--- config.mk ---
export PLATFORM = asap7
export DESIGN_NAME = mem_bus_ctrl
export DESIGN_NICKNAME = d
export VERILOG_FILES = /design/src/rtl/mem_bus_ctrl.sv
export SDC_FILE = /design/constraint.sdc
export NUM_CORES = 1
export LEC_CHECK = 0
export BUFFER_PORTS_ARGS = -buffer_cell BUFx3_ASAP7_75t_R
export CAP_MARGIN = 25
export CORE_MARGIN = 2
export CORE_UTILIZATION = 55
export CORNER = TC
export CTS_CLUSTER_SIZE = 28
export DETAILED_ROUTE_END_ITERATION = 7
export GPL_ROUTABILITY_DRIVEN = 1
export PLACE_DENSITY = 0.81
export SETUP_SLACK_MARGIN = 30.0
export SYNTH_ARGS = -nofsm -noshare
export SYNTH_HDL_FRONTEND = slang
export SYNTH_SLANG_ARGS = --single-unit
--- constraint.sdc ---
# times in ps, capacitances in fF
create_clock -name clk -period 618 [get_ports clk]
set_input_delay 30.9 -clock clk [delete_from_list [all_inputs] [get_ports clk]]
set_output_delay 30.9 -clock clk [all_outputs]
set_load 2 [all_outputs]
--- src/rtl/mem_bus_ctrl.sv ---
// rtl/mem_bus_ctrl.sv - CPU/OAM-DMA bus arbiter with boot overlay, FF46/FF50 registers and HRAM
module mem_bus_ctrl (
  input  logic        clk,
  input  logic        rst,
  input  logic [15:0] cpu_addr,
  input  logic        cpu_rd,
  input  logic        cpu_wr,
  input  logic [7:0]  cpu_wdata,
  output logic [7:0]  cpu_rdata,
  output logic [15:0] bus_addr,
  output logic        bus_rd,
  output logic        bus_wr,
  output logic [7:0]  bus_wdata,
  output logic        bus_boot,
  input  logic [7:0]  bus_rdata,
  output logic [7:0]  oam_addr,
  output logic        oam_wr,
  output logic [7:0]  oam_wdata,
  output logic        dma_active,
  output logic        boot_en
);

  localparam logic [0:0] ST_IDLE = 1'b0;
  localparam logic [0:0] ST_RUN  = 1'b1;
  localparam logic [7:0] DMA_LEN = 8'd160;

  logic [0:0] state;
  logic [7:0] idx;
  logic [7:0] dma_reg;
  logic [7:0] src_page;
  logic [7:0] rdata_q;
  logic       fwd_pend;
  logic [7:0] hram [0:126];

  logic hit_dma, hit_boot, hit_hram, internal;
  logic cpu_read, cpu_write, dma_reading;

  // Address decode; a simultaneous rd+wr is handled as a write
  always_comb begin
    hit_dma     = (cpu_addr == 16'hFF46);
    hit_boot    = (cpu_addr == 16'hFF50);
    hit_hram    = (cpu_addr[15:7] == 9'h1FF) && (cpu_addr[6:0] != 7'h7F);
    internal    = hit_dma | hit_boot | hit_hram;
    cpu_write   = cpu_wr;
    cpu_read    = cpu_rd & ~cpu_wr;
    dma_active  = (state == ST_RUN);
    dma_reading = dma_active && (idx != DMA_LEN);
  end

  // Bus owner mux: DMA owns the bus for its whole run, otherwise forwarded CPU accesses pass through
  always_comb begin
    bus_addr  = cpu_addr;
    bus_rd    = 1'b0;
    bus_wr    = 1'b0;
    bus_wdata = cpu_wdata;
    bus_boot  = 1'b0;
    if (dma_active) begin
      bus_addr  = {src_page, idx};
      bus_rd    = dma_reading;
      bus_wdata = 8'h00;
    end else if (!internal) begin
      bus_rd   = cpu_read;
      bus_wr   = cpu_write;
      bus_boot = boot_en & cpu_read & (cpu_addr[15:8] == 8'h00);
    end
  end

  // Forwarded reads arrive from the bus one cycle late, so they bypass the local read register
  always_comb begin
    cpu_rdata = fwd_pend ? bus_rdata : rdata_q;
    oam_wdata = bus_rdata;
  end

  // OAM DMA engine: 160 reads, trailing OAM write, restart on any FF46 write
  always_ff @(posedge clk) begin
    if (rst) begin
      state    <= ST_IDLE;
      idx      <= 8'd0;
      dma_reg  <= 8'h00;
      src_page <= 8'h00;
      oam_wr   <= 1'b0;
      oam_addr <= 8'h00;
    end else begin
      oam_wr   <= dma_reading;
      oam_addr <= idx;
      if (cpu_write && hit_dma) begin
        dma_reg  <= cpu_wdata;
        src_page <= (cpu_wdata < 8'hE0) ? cpu_wdata : cpu_wdata - 8'h20;
        state    <= ST_RUN;
        idx      <= 8'd0;
      end else if (dma_active) begin
        if (idx == DMA_LEN) begin
          state <= ST_IDLE;
          idx   <= 8'd0;
        end else begin
          idx <= idx + 8'd1;
        end
      end
    end
  end

  // Boot overlay flag: cleared by a nonzero FF50 write, only reset brings it back
  always_ff @(posedge clk) begin
    if (rst) begin
      boot_en <= 1'b1;
    end else if (cpu_write && hit_boot && (cpu_wdata != 8'h00)) begin
      boot_en <= 1'b0;
    end
  end

  // HRAM storage, deliberately not reset
  always_ff @(posedge clk) begin
    if (cpu_write && hit_hram) begin
      hram[cpu_addr[6:0]] <= cpu_wdata;
    end
  end

  // CPU read register: internal sources registered here, forwarded reads captured once they land
  always_ff @(posedge clk) begin
    if (rst) begin
      rdata_q  <= 8'hFF;
      fwd_pend <= 1'b0;
    end else begin
      if (fwd_pend) begin
        rdata_q <= bus_rdata;
      end
      fwd_pend <= 1'b0;
      if (cpu_read) begin
        if (hit_dma) begin
          rdata_q <= dma_reg;
        end else if (hit_boot) begin
          rdata_q <= 8'hFF;
        end else if (hit_hram) begin
          rdata_q <= hram[cpu_addr[6:0]];
        end else if (dma_active) begin
          rdata_q <= 8'hFF;
        end else begin
          fwd_pend <= 1'b1;
        end
      end
    end
  end

endmodule

Yosys cells after proc, flatten, opt, wreduce, memory -nomap -nowiden
Memory sizes are Yosys's and may differ from the RTL's.
Index checks and enable logic that the tools add are counted.
{"block": "totals", "ff_bits": 44, "ramBits": 1016, "inputBits": 36, "out_inout_bits": 54, "wordCells": 58, "memories": 1}
{"block": "classes", "addsub": 2, "n_lt_le_gt_ge": 1, "eq_ne": 6, "mux": 22, "bitwise": 7, "reduce_logical": 10}
{"name": "hram", "words": 127, "width": 8, "rd": 1, "rd_clocked_by_memory_dff": 0, "write_ports": 1, "line_no": "33", "source": "logic [7:0] hram [0:126];"}
{"cell": "8-bit two-way mux", "count": 9}
{"cell": "16-bit equality test (second input constant)", "count": 2}
{"cell": "16-bit two-way mux", "count": 1}
{"cell": "1-bit two-way mux", "count": 12}
{"cell": "9-bit equality test (second input constant)", "count": 1}
{"cell": "8-bit by 1-bit adder with 8-bit output (second input constant)", "count": 1}
{"cell": "8-bit equality test (second input constant)", "count": 1}
{"cell": "8-bit logical NOT", "count": 1}
{"cell": "8-bit less-than comparator (second input constant)", "count": 1}
{"cell": "8-bit inequality test (second input constant)", "count": 1}
{"cell": "8-bit nonzero test", "count": 1}
{"cell": "8-bit by 6-bit subtractor with 8-bit output (second input constant)", "count": 1}
{"cell": "7-bit inequality test (second input constant)", "count": 1}
{"cell": "1-bit logical AND", "count": 6}
{"cell": "5-bit OR reduction", "count": 1}
{"cell": "1-bit AND", "count": 3}
{"cell": "1-bit inverter", "count": 2}
{"cell": "1-bit OR", "count": 2}
{"cell": "2-bit OR reduction", "count": 1}

Longest topological paths before layout
Gate-level depths: netlist (run 1).
{"block": "depth", "depth_word": 6, "ltp_mapped": 12, "depth_no_buf": 8}

Worst setup path before layout (run 1)
OpenSTA, ideal clock, no wires.
{"block": "synth_timing", "path_type": "in2reg", "startpoint": "in cpu_addr[3]", "endpoint": "mem hram[100][5]", "setup_ps": 18.0, "arrival_ps": 317.0, "required_ps": 600.0, "setup_slack_ps": 283.0, "path_stages": 11, "path_buffers": 4, "cell_sequence": "BUFx3 -> NAND2x1 -> OR3x1 -> AND2x4 -> AND4x1 -> BUFx3 -> BUFx3 -> NAND2x1 -> BUFx3 -> NAND2x1 -> OA21x2"}
{"block": "synth_between", "elab_chain_len": 5}
{"element": "start, declared", "line_no": "5", "source": "input logic [15:0] cpu_addr,"}
{"element": "7-bit inequality test", "line_no": "42", "source": "hit_hram = (cpu_addr[15:7] == 9'h1FF) && (cpu_addr[6:0] != 7'h7F);"}
{"element": "1-bit logical AND", "line_no": "42"}
{"element": "1-bit logical AND", "line_no": "113", "source": "if (cpu_write && hit_hram) begin"}
{"element": "1-bit two-way mux", "line_no": "113"}
{"element": "1-bit two-way mux (implied by the code)", "line_no": "114", "source": "hram[cpu_addr[6:0]] <= cpu_wdata;"}
{"element": "end, declared", "line_no": "33"}
Parallel ways exist; a longest one is shown, timed or not.

Final worst setup path (run 1)
{"block": "layout_timing", "startpoint": "reg state, in the netlist dma_active", "endpoint": "out bus_boot"}
{"block": "layout_between", "elab_chain_len": 1}
{"element": "start, declared", "line_no": "27", "source": "logic [0:0] state;"}
{"element": "start signal, assigned", "line_no": "77", "source": "state <= ST_IDLE;"}
{"element": "start signal, assigned", "line_no": "89", "source": "state <= ST_RUN;"}
{"element": "start signal, assigned", "line_no": "93", "source": "state <= ST_IDLE;"}
{"element": "1-bit two-way mux", "line_no": "57", "source": "if (dma_active) begin"}
{"element": "end, declared", "line_no": "14", "source": "output logic bus_boot,"}
Every way passes these cells.

==> results of run 1 <==
-- worst max-delay path by stage --
stage	start	endpoint	slack, ps
3_5_place_dp	cpu_addr[0]	rdata_q[1]	135
6_report	dma_active	bus_boot	153
2_1_floorplan	cpu_addr[3]	hram[100][5]	283
4_1_cts	dma_active	bus_boot	152
5_1_grt	dma_active	bus_boot	141
3_3_place_gp	cpu_addr[0]	hram[89][3]	129
-- Yosys cell counts, drive strengths merged (47+ instances only) --
cell type     n
OA21        570
NOR2        494
AO21        601
AND4         60
OA22        187
AOI21        47
INV         289
BUF         469
OA211       161
AND2        123
OAI22        68
DFFHQN     1053
NAND2       692
OR3          68
-- per-stage QoR --
step	setup WS [ps]	instances	hold WS (ps)	util	instance area, um^2
global placement	129	5192	55.6	0.545	685
finish	153	5338	6.25	0.568	714
global route	141	5338	3.62	0.568	714
detailed placement	135	5192	57.0	0.545	685
floorplan	283	5172	53.1	-	697
CTS	152	5338	1.74	0.568	714
-- layer usage --
layer  global-route usage  share of wire
M2                  0.278           0.34
M3                  0.247           0.48
M4                 0.0312           0.14
M5                 0.0237          0.030
M6                      0        0.00055
M7                      0              0
-- report_power, final --
group	internal (mW)	total [mW]	switching, mW
registers	2.01	2.01	0.00161
logic	0.116	0.288	0.172
clock network	0.786	1.51	0.728
-- cells by family after synthesis --
kind of cell,synth area share
compound gates,0.287
xor+xnor,0.000460
buf+inv,0.0714
flops,0.440
simple gates,0.201
-- layout make-up --
class	instances	area, um^2
inverter	289	12.7
timing repair buffer	206	18.7
fill	5876	543
clock inverter	14	2.14
sequential	1053	307
tap	328	9.56
clock buffer	87	22.8
multi-input combinational	3361	341
-- worst max-delay path, cell delays in order (launching register included) --
cell and delay [ps]:
DFFHQNx1 104, INVx1 41, OR3x1 53, OR2x2 39
OR5x1 48, INVx1 10, BUFx3 19
-- timing repair --
action	CTS	global route
gates resized for setup	0	0
hold buffers	45	0
hold endpoints to repair	256	0
endpoints found under the setup margin	0	0
==> results.ini, run 1 <==
[routing]
drt_first_iter_violations=1245
wl_m4_mm=2.30
antenna_viol_nets_final=0
routed-wl-m3_mm=7.89
route.detailed.drc=0
dr.pass1.iters=4
routed_wire_length_per_instance_um=3.06
vias_per_cell=8.77
wl_mm=16.3
route.vias.total=46820
detail_route.wirelength.m2_mm=5.63

[sta]
timing.final.max_slew_violations=0
clock_skew_ps=13.4
relSlewSlack=0.0166
max_freq_ghz=2.15
setup_violations=0
finalWorstPathRequiredPeriod_ps=465
totalNegativeSetupSlack_ps=0
finalHoldViolCount=0
worst_slew_pin_slew_ps=315
grt_setup_unrepaired=false
final_min_period_over_clock_period=0.752

[die]
die_area_um2=1570
die_h_um=39.6
io_pins=90
placementRows=131
initial_core_util=0.555
die-width_um=39.6
core_um2=1260

[global_route]
grt_overflow=0
grt_max_degree=125
grt_first_pass_wirelength_mm=23.9
groute.usage.overall=0.119
first_global_vias=40730

[clock_tree]
clk_transition_reported_paths_ps=20
clk-insertion-delay-late_ps=115
tritoncts=done
cts.path.max_buffers=3
cts.sink_count=1053
post-cts-setup-buffer-count=0
cts-buffers-inserted=55
clock_tree.htree_level_count=2
buffer_cell_driving_the_clock_tree_root=BUFx8

[pwr]
power.total_mw=3.82
static-leakage-power_nw=698
power_density_nw_per_um2=5350
vdd.ir_drop.worst_v=0.00281

[worst_setup_path]
crit_fanout=14
critPathRequiredTime_ps=587
worst_r2r_endpoint=rdata_q[1]
reg2reg_slack_ps=264
critPathArrivalTime_ps=434
criticalPathCategory=reg -> out
worstSetupStartpointType=register
critPathCaptureType=output pin
worst_r2r_startpoint=dma_active
r2r_cells=7

[final_layout]
largest_reg_flops=1016
layout_commonest_cell=DFFHQNx1
design.final.nets=5002
layout-drive-gt1-share=0.292
area_growth_syn_to_layout_pct=2.32
antenna_cells_inserted=0
mostFrequentLayoutCells=DFFHQNx1 (1053), NAND2x1 (684), AO21x1 (601)

[placement]
dp.final_hpwl_mm=10.4
buffer_ports.inserted=89
place_congestion=0.602

[hold_path]
hp-start=cpu_wdata[0]
worstHoldEndpoint=hram[34][0]
hold_path_class=in -> reg
min_path_cells=3

[yosys]
synth_top_cells_by_area=DFFHQNx1 (44%), NAND2x1 (8.6%), OA21x2 (8.3%), AO21x1 (7.5%), NOR2x1 (6.2%)
synth.lib_cells_used.distinct=44
netlist_area_um2=697
yosysSeqAreaShare=0.440
synth_warnings=1
synth.top_cell.area_share=0.440
syn-instance-count=5172
synth-async-reset-ratio=0
synth.avg_cell_area_um2=0.135
synth.largest_area_cell=DFFHQNx1
synth_ff_type=DFFHQNx1
syn_nets=5208
synth_seq_cells=1053

[outcome]
status=completed

[job]
maxCapViolations=0

Note: power is estimated with default switching activity, not from simulation.
==> run 2: changes to the inputs <==
- clock period: 618 -> 490 ps (I/O delays scaled with it)
==> results.ini, run 2 (synthesis results as in run 1) <==
[final_layout]
fillCellCount=5813  ; was 5876
area_growth_syn_to_layout_pct=2.89  ; was 2.32%
design.final.nets=5046  ; was 5002
layout_commonest_cell=DFFHQNx1  ; unchanged
layout-drive-gt1-share=0.299  ; was 0.292
mostFrequentLayoutCells=DFFHQNx1 (1053), NAND2x1 (684), AO21x1 (601)  ; unchanged
finalNonFillerCells=5384  ; was 5338
antenna_cells_inserted=0  ; unchanged
largest_reg_flops=1016  ; unchanged

[sta]
worst_slew_pin_slew_ps=221  ; was 315 ps
relSlewSlack=0.308  ; was 0.0166
timing.final.max_slew_violations=0  ; unchanged
totalNegativeSetupSlack_ps=0  ; unchanged
finalHoldViolCount=0  ; unchanged
finalWorstPathRequiredPeriod_ps=446
max_freq_ghz=2.24
clock_skew_ps=12.1  ; was 13.4 ps
grt_setup_unrepaired=false  ; unchanged
final_min_period_over_clock_period=0.910
setup_violations=0  ; unchanged

[pwr]
power_density_nw_per_um2=6660  ; was 5350 nW/um^2
static-leakage-power_nw=705  ; was 698 nW
vdd.ir_drop.worst_v=0.00343  ; was 0.00281 V

[die]
die-width_um=39.6  ; unchanged
initial_core_util=0.555  ; unchanged
placementRows=131  ; unchanged
io_pins=90  ; unchanged
die_h_um=39.6  ; unchanged
core_um2=1260  ; unchanged
die_area_um2=1570  ; unchanged

[worst_setup_path]
critPathSlowestCell=INVx5  ; was DFFHQNx1
critPathRequiredTime_ps=466  ; was 587 ps
critPathArrivalTime_ps=422  ; was 434 ps
critPathCaptureType=output pin  ; unchanged
path_cells=BUFx10 -> INVx5 -> AND5x1 -> OA21x2 -> OR3x1 -> OR2x2 -> OR5x1 -> INVx1 -> BUFx3  ; was INVx1 -> OR3x1 -> OR2x2 -> OR5x1 -> INVx1 -> BUFx3
crit_fanout=72  ; was 14
criticalPathCategory=in -> out  ; was reg -> out
worstSetupStartpointType=primary input  ; was register
max_stage_delay_ps=67  ; was 104 ps

[routing]
vias_per_cell=8.82  ; was 8.77
wl_mm=16.6  ; was 16.3 mm
route.detailed.drc=0  ; unchanged
drt_first_iter_violations=1118  ; was 1245
detail_route.wirelength.m2_mm=5.74  ; was 5.63 mm
route.vias.total=47463  ; was 46820
antenna_viol_nets_final=0  ; unchanged
dr.pass1.iters=5  ; was 4
routed_wire_length_per_instance_um=3.09  ; was 3.06 um
wl_m4_mm=2.40  ; was 2.30 mm
routed-wl-m3_mm=7.90  ; was 7.89 mm

[global_route]
groute.usage.overall=0.122  ; was 0.119
grt_max_degree=83  ; was 125
first_global_vias=40924  ; was 40730
grt_first_pass_wirelength_mm=24.3  ; was 23.9 mm
grt_overflow=0  ; unchanged

[clock_tree]
clk-insertion-delay-late_ps=115  ; about the same
buffer_cell_driving_the_clock_tree_root=BUFx8  ; unchanged
cts_repair_resize_count=0  ; unchanged
cts-buffers-inserted=55  ; unchanged
cts.sink_count=1053  ; unchanged
clock_tree.htree_level_count=2  ; unchanged
tritoncts=done  ; unchanged
post-cts-setup-buffer-count=0  ; unchanged
clk_transition_reported_paths_ps=18  ; was 20 ps
cts.path.max_buffers=3  ; unchanged

[placement]
place.detailed.instances=5226  ; was 5192
buffer_ports.inserted=89  ; unchanged
place_congestion=0.614  ; was 0.602
dp.final_hpwl_mm=10.6  ; was 10.4 mm

[hold_path]
hold_path_class=in -> reg  ; unchanged

[job]
maxCapViolations=0  ; unchanged

[outcome]
status=completed  ; unchanged

run 2: cell count changes in the layout (fill, tap and decap cells not counted), moves of 4 or more:
cell    previous run  this run
BUFx10             8        17
BUFx2             52        65
BUFx24             6         2
BUFx3            140       165
BUFx6f            19        23
run 2: area by class of cell:
class                           instances  area (um^2)  area share
Timing Repair Buffer                  250         23.6      0.0329
Clock inverter                         13         1.71     0.00238
Tap cell                              328         9.56      0.0133
Sequential cell                      1053          307       0.428
Clock buffer                           90         22.3      0.0311
Inverter                              289         12.7      0.0178
Multi-Input combinational cell       3361          341       0.475
run 2: per-stage QoR:
step | power [mW] | setup slack, ps | utilization | instance area, um^2 | hold WS [ps]
2_1_floorplan | 2.91 | 161 | - | 697 | 53.1
3_3_place_gp | 2.99 | 29.0 | 0.548 | 689 | 54.7
3_5_place_dp | 2.99 | 26.4 | 0.549 | 689 | 54.7
4_1_cts | 4.77 | 76.6 | 0.571 | 717 | 0.159
5_1_grt | 4.84 | 46.0 | 0.571 | 717 | 1.98
6_report | 4.78 | 43.9 | 0.571 | 717 | 6.40
run 2: metal layers:
| metal | vias to the layer above | GRT usage | share of wire |
|---|---|---|---|
| M6 | 0 | 0 | 0.00042 |
| M1 | 17300 | - | - |
| M3 | 3703 | 0.245 | 0.48 |
| M5 | 8 | 0.0276 | 0.034 |
| M2 | 26084 | 0.288 | 0.35 |
| M7 | - | 0 | 0 |
| M4 | 368 | 0.0321 | 0.14 |
run 2: worst paths after layout:
kind                                   start          end  slack, ps  depth (start not counted)
worst max-delay path             cpu_addr[0]     bus_boot         44                          9
worst min-delay path            cpu_wdata[7]  hram[45][7]          6                          6
worst max register to register   hram[17][6]   rdata_q[6]        144                          9
worst min register to register        idx[7]  oam_addr[7]         55                          1
run 2: critical path: cells and delay by family:
| kind | cells | cell delay (ps) |
|---|---|---|
| simple gates | 4 | 176 |
| buf+inv | 4 | 123 |
| compound gates | 1 | 33 |
run 2: power breakdown:
| group | switching, mW | internal [mW] | total, mW | leakage (nW) |
|---|---|---|---|---|
| sequential | 0.00194 | 2.54 | 2.54 | 224 |
| combinational | 0.221 | 0.153 | 0.375 | 445 |
| clock | 0.903 | 0.959 | 1.86 | 35.9 |
run 2: timing repair:
item	CTS	global route
hold buffers	54	1
endpoints found under the setup margin	0	0
hold endpoints to repair	292	5
==> run 3: changes to the inputs <==
- ABC_AREA: default -> 1
==> results.ini, run 3 <==
[outcome]
status=completed  ; unchanged

[worst_setup_path]
critPathRequiredTime_ps=466  ; about the same
crit_fanout=44  ; was 72
reg2reg_slack_ps=187  ; was 144 ps
worstSetupStartpointType=register  ; was primary input
critPathArrivalTime_ps=364  ; was 422 ps
critPathCaptureType=output pin  ; unchanged
criticalPathCategory=reg -> out  ; was in -> out

[clock_tree]
post-cts-setup-buffer-count=0  ; unchanged
cts.sink_count=1053  ; unchanged
cts-buffers-inserted=53  ; was 55
buffer_cell_driving_the_clock_tree_root=BUFx8  ; unchanged
tritoncts=done  ; unchanged
clk-insertion-delay-late_ps=112  ; was 115 ps
clk_transition_reported_paths_ps=20  ; was 18 ps
cts_repair_resize_count=0  ; unchanged
clock_tree.htree_level_count=2  ; unchanged
cts.path.max_buffers=3  ; unchanged

[die]
initial_core_util=0.555  ; about the same
placementRows=138  ; was 131
io_pins=90  ; unchanged
core_um2=1390  ; was 1260 um^2
die_area_um2=1720  ; was 1570 um^2
die-width_um=41.5  ; was 39.6 um
die_h_um=41.5  ; was 39.6 um

[placement]
place_congestion=0.568  ; was 0.614
buffer_ports.inserted=89  ; unchanged
place.detailed.instances=5989  ; was 5226
dp.final_hpwl_mm=10.6  ; about the same
place_ws_ps=27.4  ; was 26.4 ps

[routing]
wl_m4_mm=1.64  ; was 2.40 mm
route.vias.total=48973  ; was 47463
vias_per_cell=7.97  ; was 8.82
antenna_viol_nets_final=0  ; unchanged
dr.pass1.iters=4  ; was 5
routed_wire_length_per_instance_um=2.61  ; was 3.09 um
routed-wl-m3_mm=8.08  ; was 7.90 mm
wl_mm=16.0  ; was 16.6 mm
route.detailed.drc=0  ; unchanged
detail_route.wirelength.m2_mm=5.92  ; was 5.74 mm
drt_first_iter_violations=945  ; was 1118

[yosys]
synth_seq_cells=1053  ; unchanged
synth.lib_cells_used.distinct=36  ; was 44
yosys-top-cells-count=NAND2x1 (1137), DFFHQNx1 (1053), OAI21x1 (1020)  ; was DFFHQNx1 (1053), NAND2x1 (684), AO21x1 (601)
post-synth-top-count-cell=NAND2x1  ; was DFFHQNx1
syn_nets=5937  ; was 5208
synth_warnings=1  ; unchanged
synth.top_cell.area_share=0.397  ; was 0.440
synth_top_cells_by_area=DFFHQNx1 (40%), OAI21x1 (15%), NAND2x1 (13%), AND2x2 (6.6%), NOR2x1 (5.2%)  ; was DFFHQNx1 (44%), NAND2x1 (8.6%), OA21x2 (8.3%), AO21x1 (7.5%), NOR2x1 (6.2%)
synth.avg_cell_area_um2=0.131  ; was 0.135 um^2
synth_ff_type=DFFHQNx1  ; unchanged
synth-async-reset-ratio=0  ; unchanged
syn-instance-count=5901  ; was 5172
netlist_area_um2=773  ; was 697 um^2
yosysSeqAreaShare=0.397  ; was 0.440
synth.largest_area_cell=DFFHQNx1  ; unchanged

[final_layout]
layout_commonest_cell=NAND2x1  ; was DFFHQNx1
design.final.nets=5794  ; was 5046
finalNonFillerCells=6144  ; was 5384
largest_reg_flops=1016  ; unchanged
fillCellCount=6866  ; was 5813
layout-drive-gt1-share=0.181  ; was 0.299
antenna_cells_inserted=0  ; unchanged
area_growth_syn_to_layout_pct=2.31  ; was 2.89%
mostFrequentLayoutCells=NAND2x1 (1137), DFFHQNx1 (1053), OAI21x1 (1020)  ; was DFFHQNx1 (1053), NAND2x1 (684), AO21x1 (601)

[sta]
relSlewSlack=0.0259  ; was 0.308
worst_slew_pin_slew_ps=312  ; was 221 ps
finalWorstSetupSlack_ps=101  ; was 43.9 ps
grt_setup_unrepaired=false  ; unchanged
timing.final.max_slew_violations=0  ; unchanged
final_min_period_over_clock_period=0.794  ; was 0.910
totalNegativeSetupSlack_ps=0  ; unchanged
clock_skew_ps=11.9  ; was 12.1 ps
finalWorstPathRequiredPeriod_ps=389  ; was 446 ps
setup_violations=0  ; unchanged
fin_worst_hold_slack_ps=7.87  ; was 6.40 ps
max_freq_ghz=2.57  ; was 2.24 GHz
finalHoldViolCount=0  ; unchanged

[pwr]
power.total_mw=4.82  ; was 4.78 mW
vdd.ir_drop.worst_v=0.00447  ; was 0.00343 V
power_density_nw_per_um2=6090  ; was 6660 nW/um^2
static-leakage-power_nw=772  ; was 705 nW

[hold_path]
hold_path_class=in -> reg  ; unchanged

[global_route]
groute.usage.overall=0.110  ; was 0.122
grt_first_pass_wirelength_mm=24.4  ; was 24.3 mm
first_global_vias=44042  ; was 40924
grt_overflow=0  ; unchanged
grt_max_degree=105  ; was 83

[job]
maxCapViolations=0  ; unchanged

## run 3: cell count changes after synthesis, sizes merged, moves of 84 or more
cell,before,now
NAND2,692,1141
INV,289,205
OR3,68,171
OAI21,40,1020
OA211,161,2
OA22,187,0
AO21,601,387
AND2,123,588
OA21,570,8
## run 3: power breakdown
| part | internal, mW | switching, mW | total (mW) |
|---|---|---|---|
| Sequential | 2.54 | 0.00224 | 2.54 |
| Combinational | 0.131 | 0.286 | 0.418 |
| Clock | 0.984 | 0.883 | 1.87 |
## run 3: metrics by stage
stage / utilization / area [um^2]
3_5_place_dp: 0.548 / 763
5_1_grt: 0.567 / 791
3_3_place_gp: 0.548 / 763
4_1_cts: 0.567 / 791
2_1_floorplan: - / 773
6_report: 0.567 / 791
## run 3: layer usage
layer / vias up / track usage / part of all wire
M5: 2 / 0.0158 / 0.023
M4: 277 / 0.0175 / 0.10
M2: 27384 / 0.263 / 0.37
M7: - / 0 / 0
M3: 2462 / 0.233 / 0.50
M1: 18848 / - / -
M6: 0 / 0 / 0.00019
## run 3: cell type report
cell class	count	area [um^2]	share of cell area
tap	346	10.1	0.0128
timing repair buffer	262	25.2	0.0318
clock inverter	3	0.350	0.000442
multi-input combinational	4183	416	0.526
clock buffer	92	23.1	0.0292
inverter	205	9.07	0.0115
sequential	1053	307	0.388
## run 3: path summary, 6_finish.rpt
path	startpoint	endpoint	cells past startpoint
min reg2reg	hram[89][4]	hram[89][4]	1
max	dma_active	bus_boot	5
min	cpu_wdata[2]	hram[31][2]	4
max reg2reg	hram[34][7]	rdata_q[7]	12
## run 3: worst max-delay path, stage by stage, from the launching register on
cell	delay (ps)
DFFHQNx1	58
BUFx3	66
AND3x1	66
NAND2x1	26
NOR3x1	15
BUFx3	22
## run 3: cell families (layout without fill, tap and decap cells)
family	after synthesis	after routing	synth area share
AND/OR/NAND/NOR	2573	2573	0.305
AO/OA/AOI/OAI	1608	1608	0.233
flip-flops	1053	1053	0.397
buffers and inverters	665	562	0.0645
XOR/XNOR	2	2	0.000415
## run 3: repair_timing
| action | in CTS | in global routing |
|---|---|---|
| hold buffers | 60 | 0 |
| endpoints found under the setup margin | 0 | 0 |
| endpoints found under the hold margin | 178 | 0 |
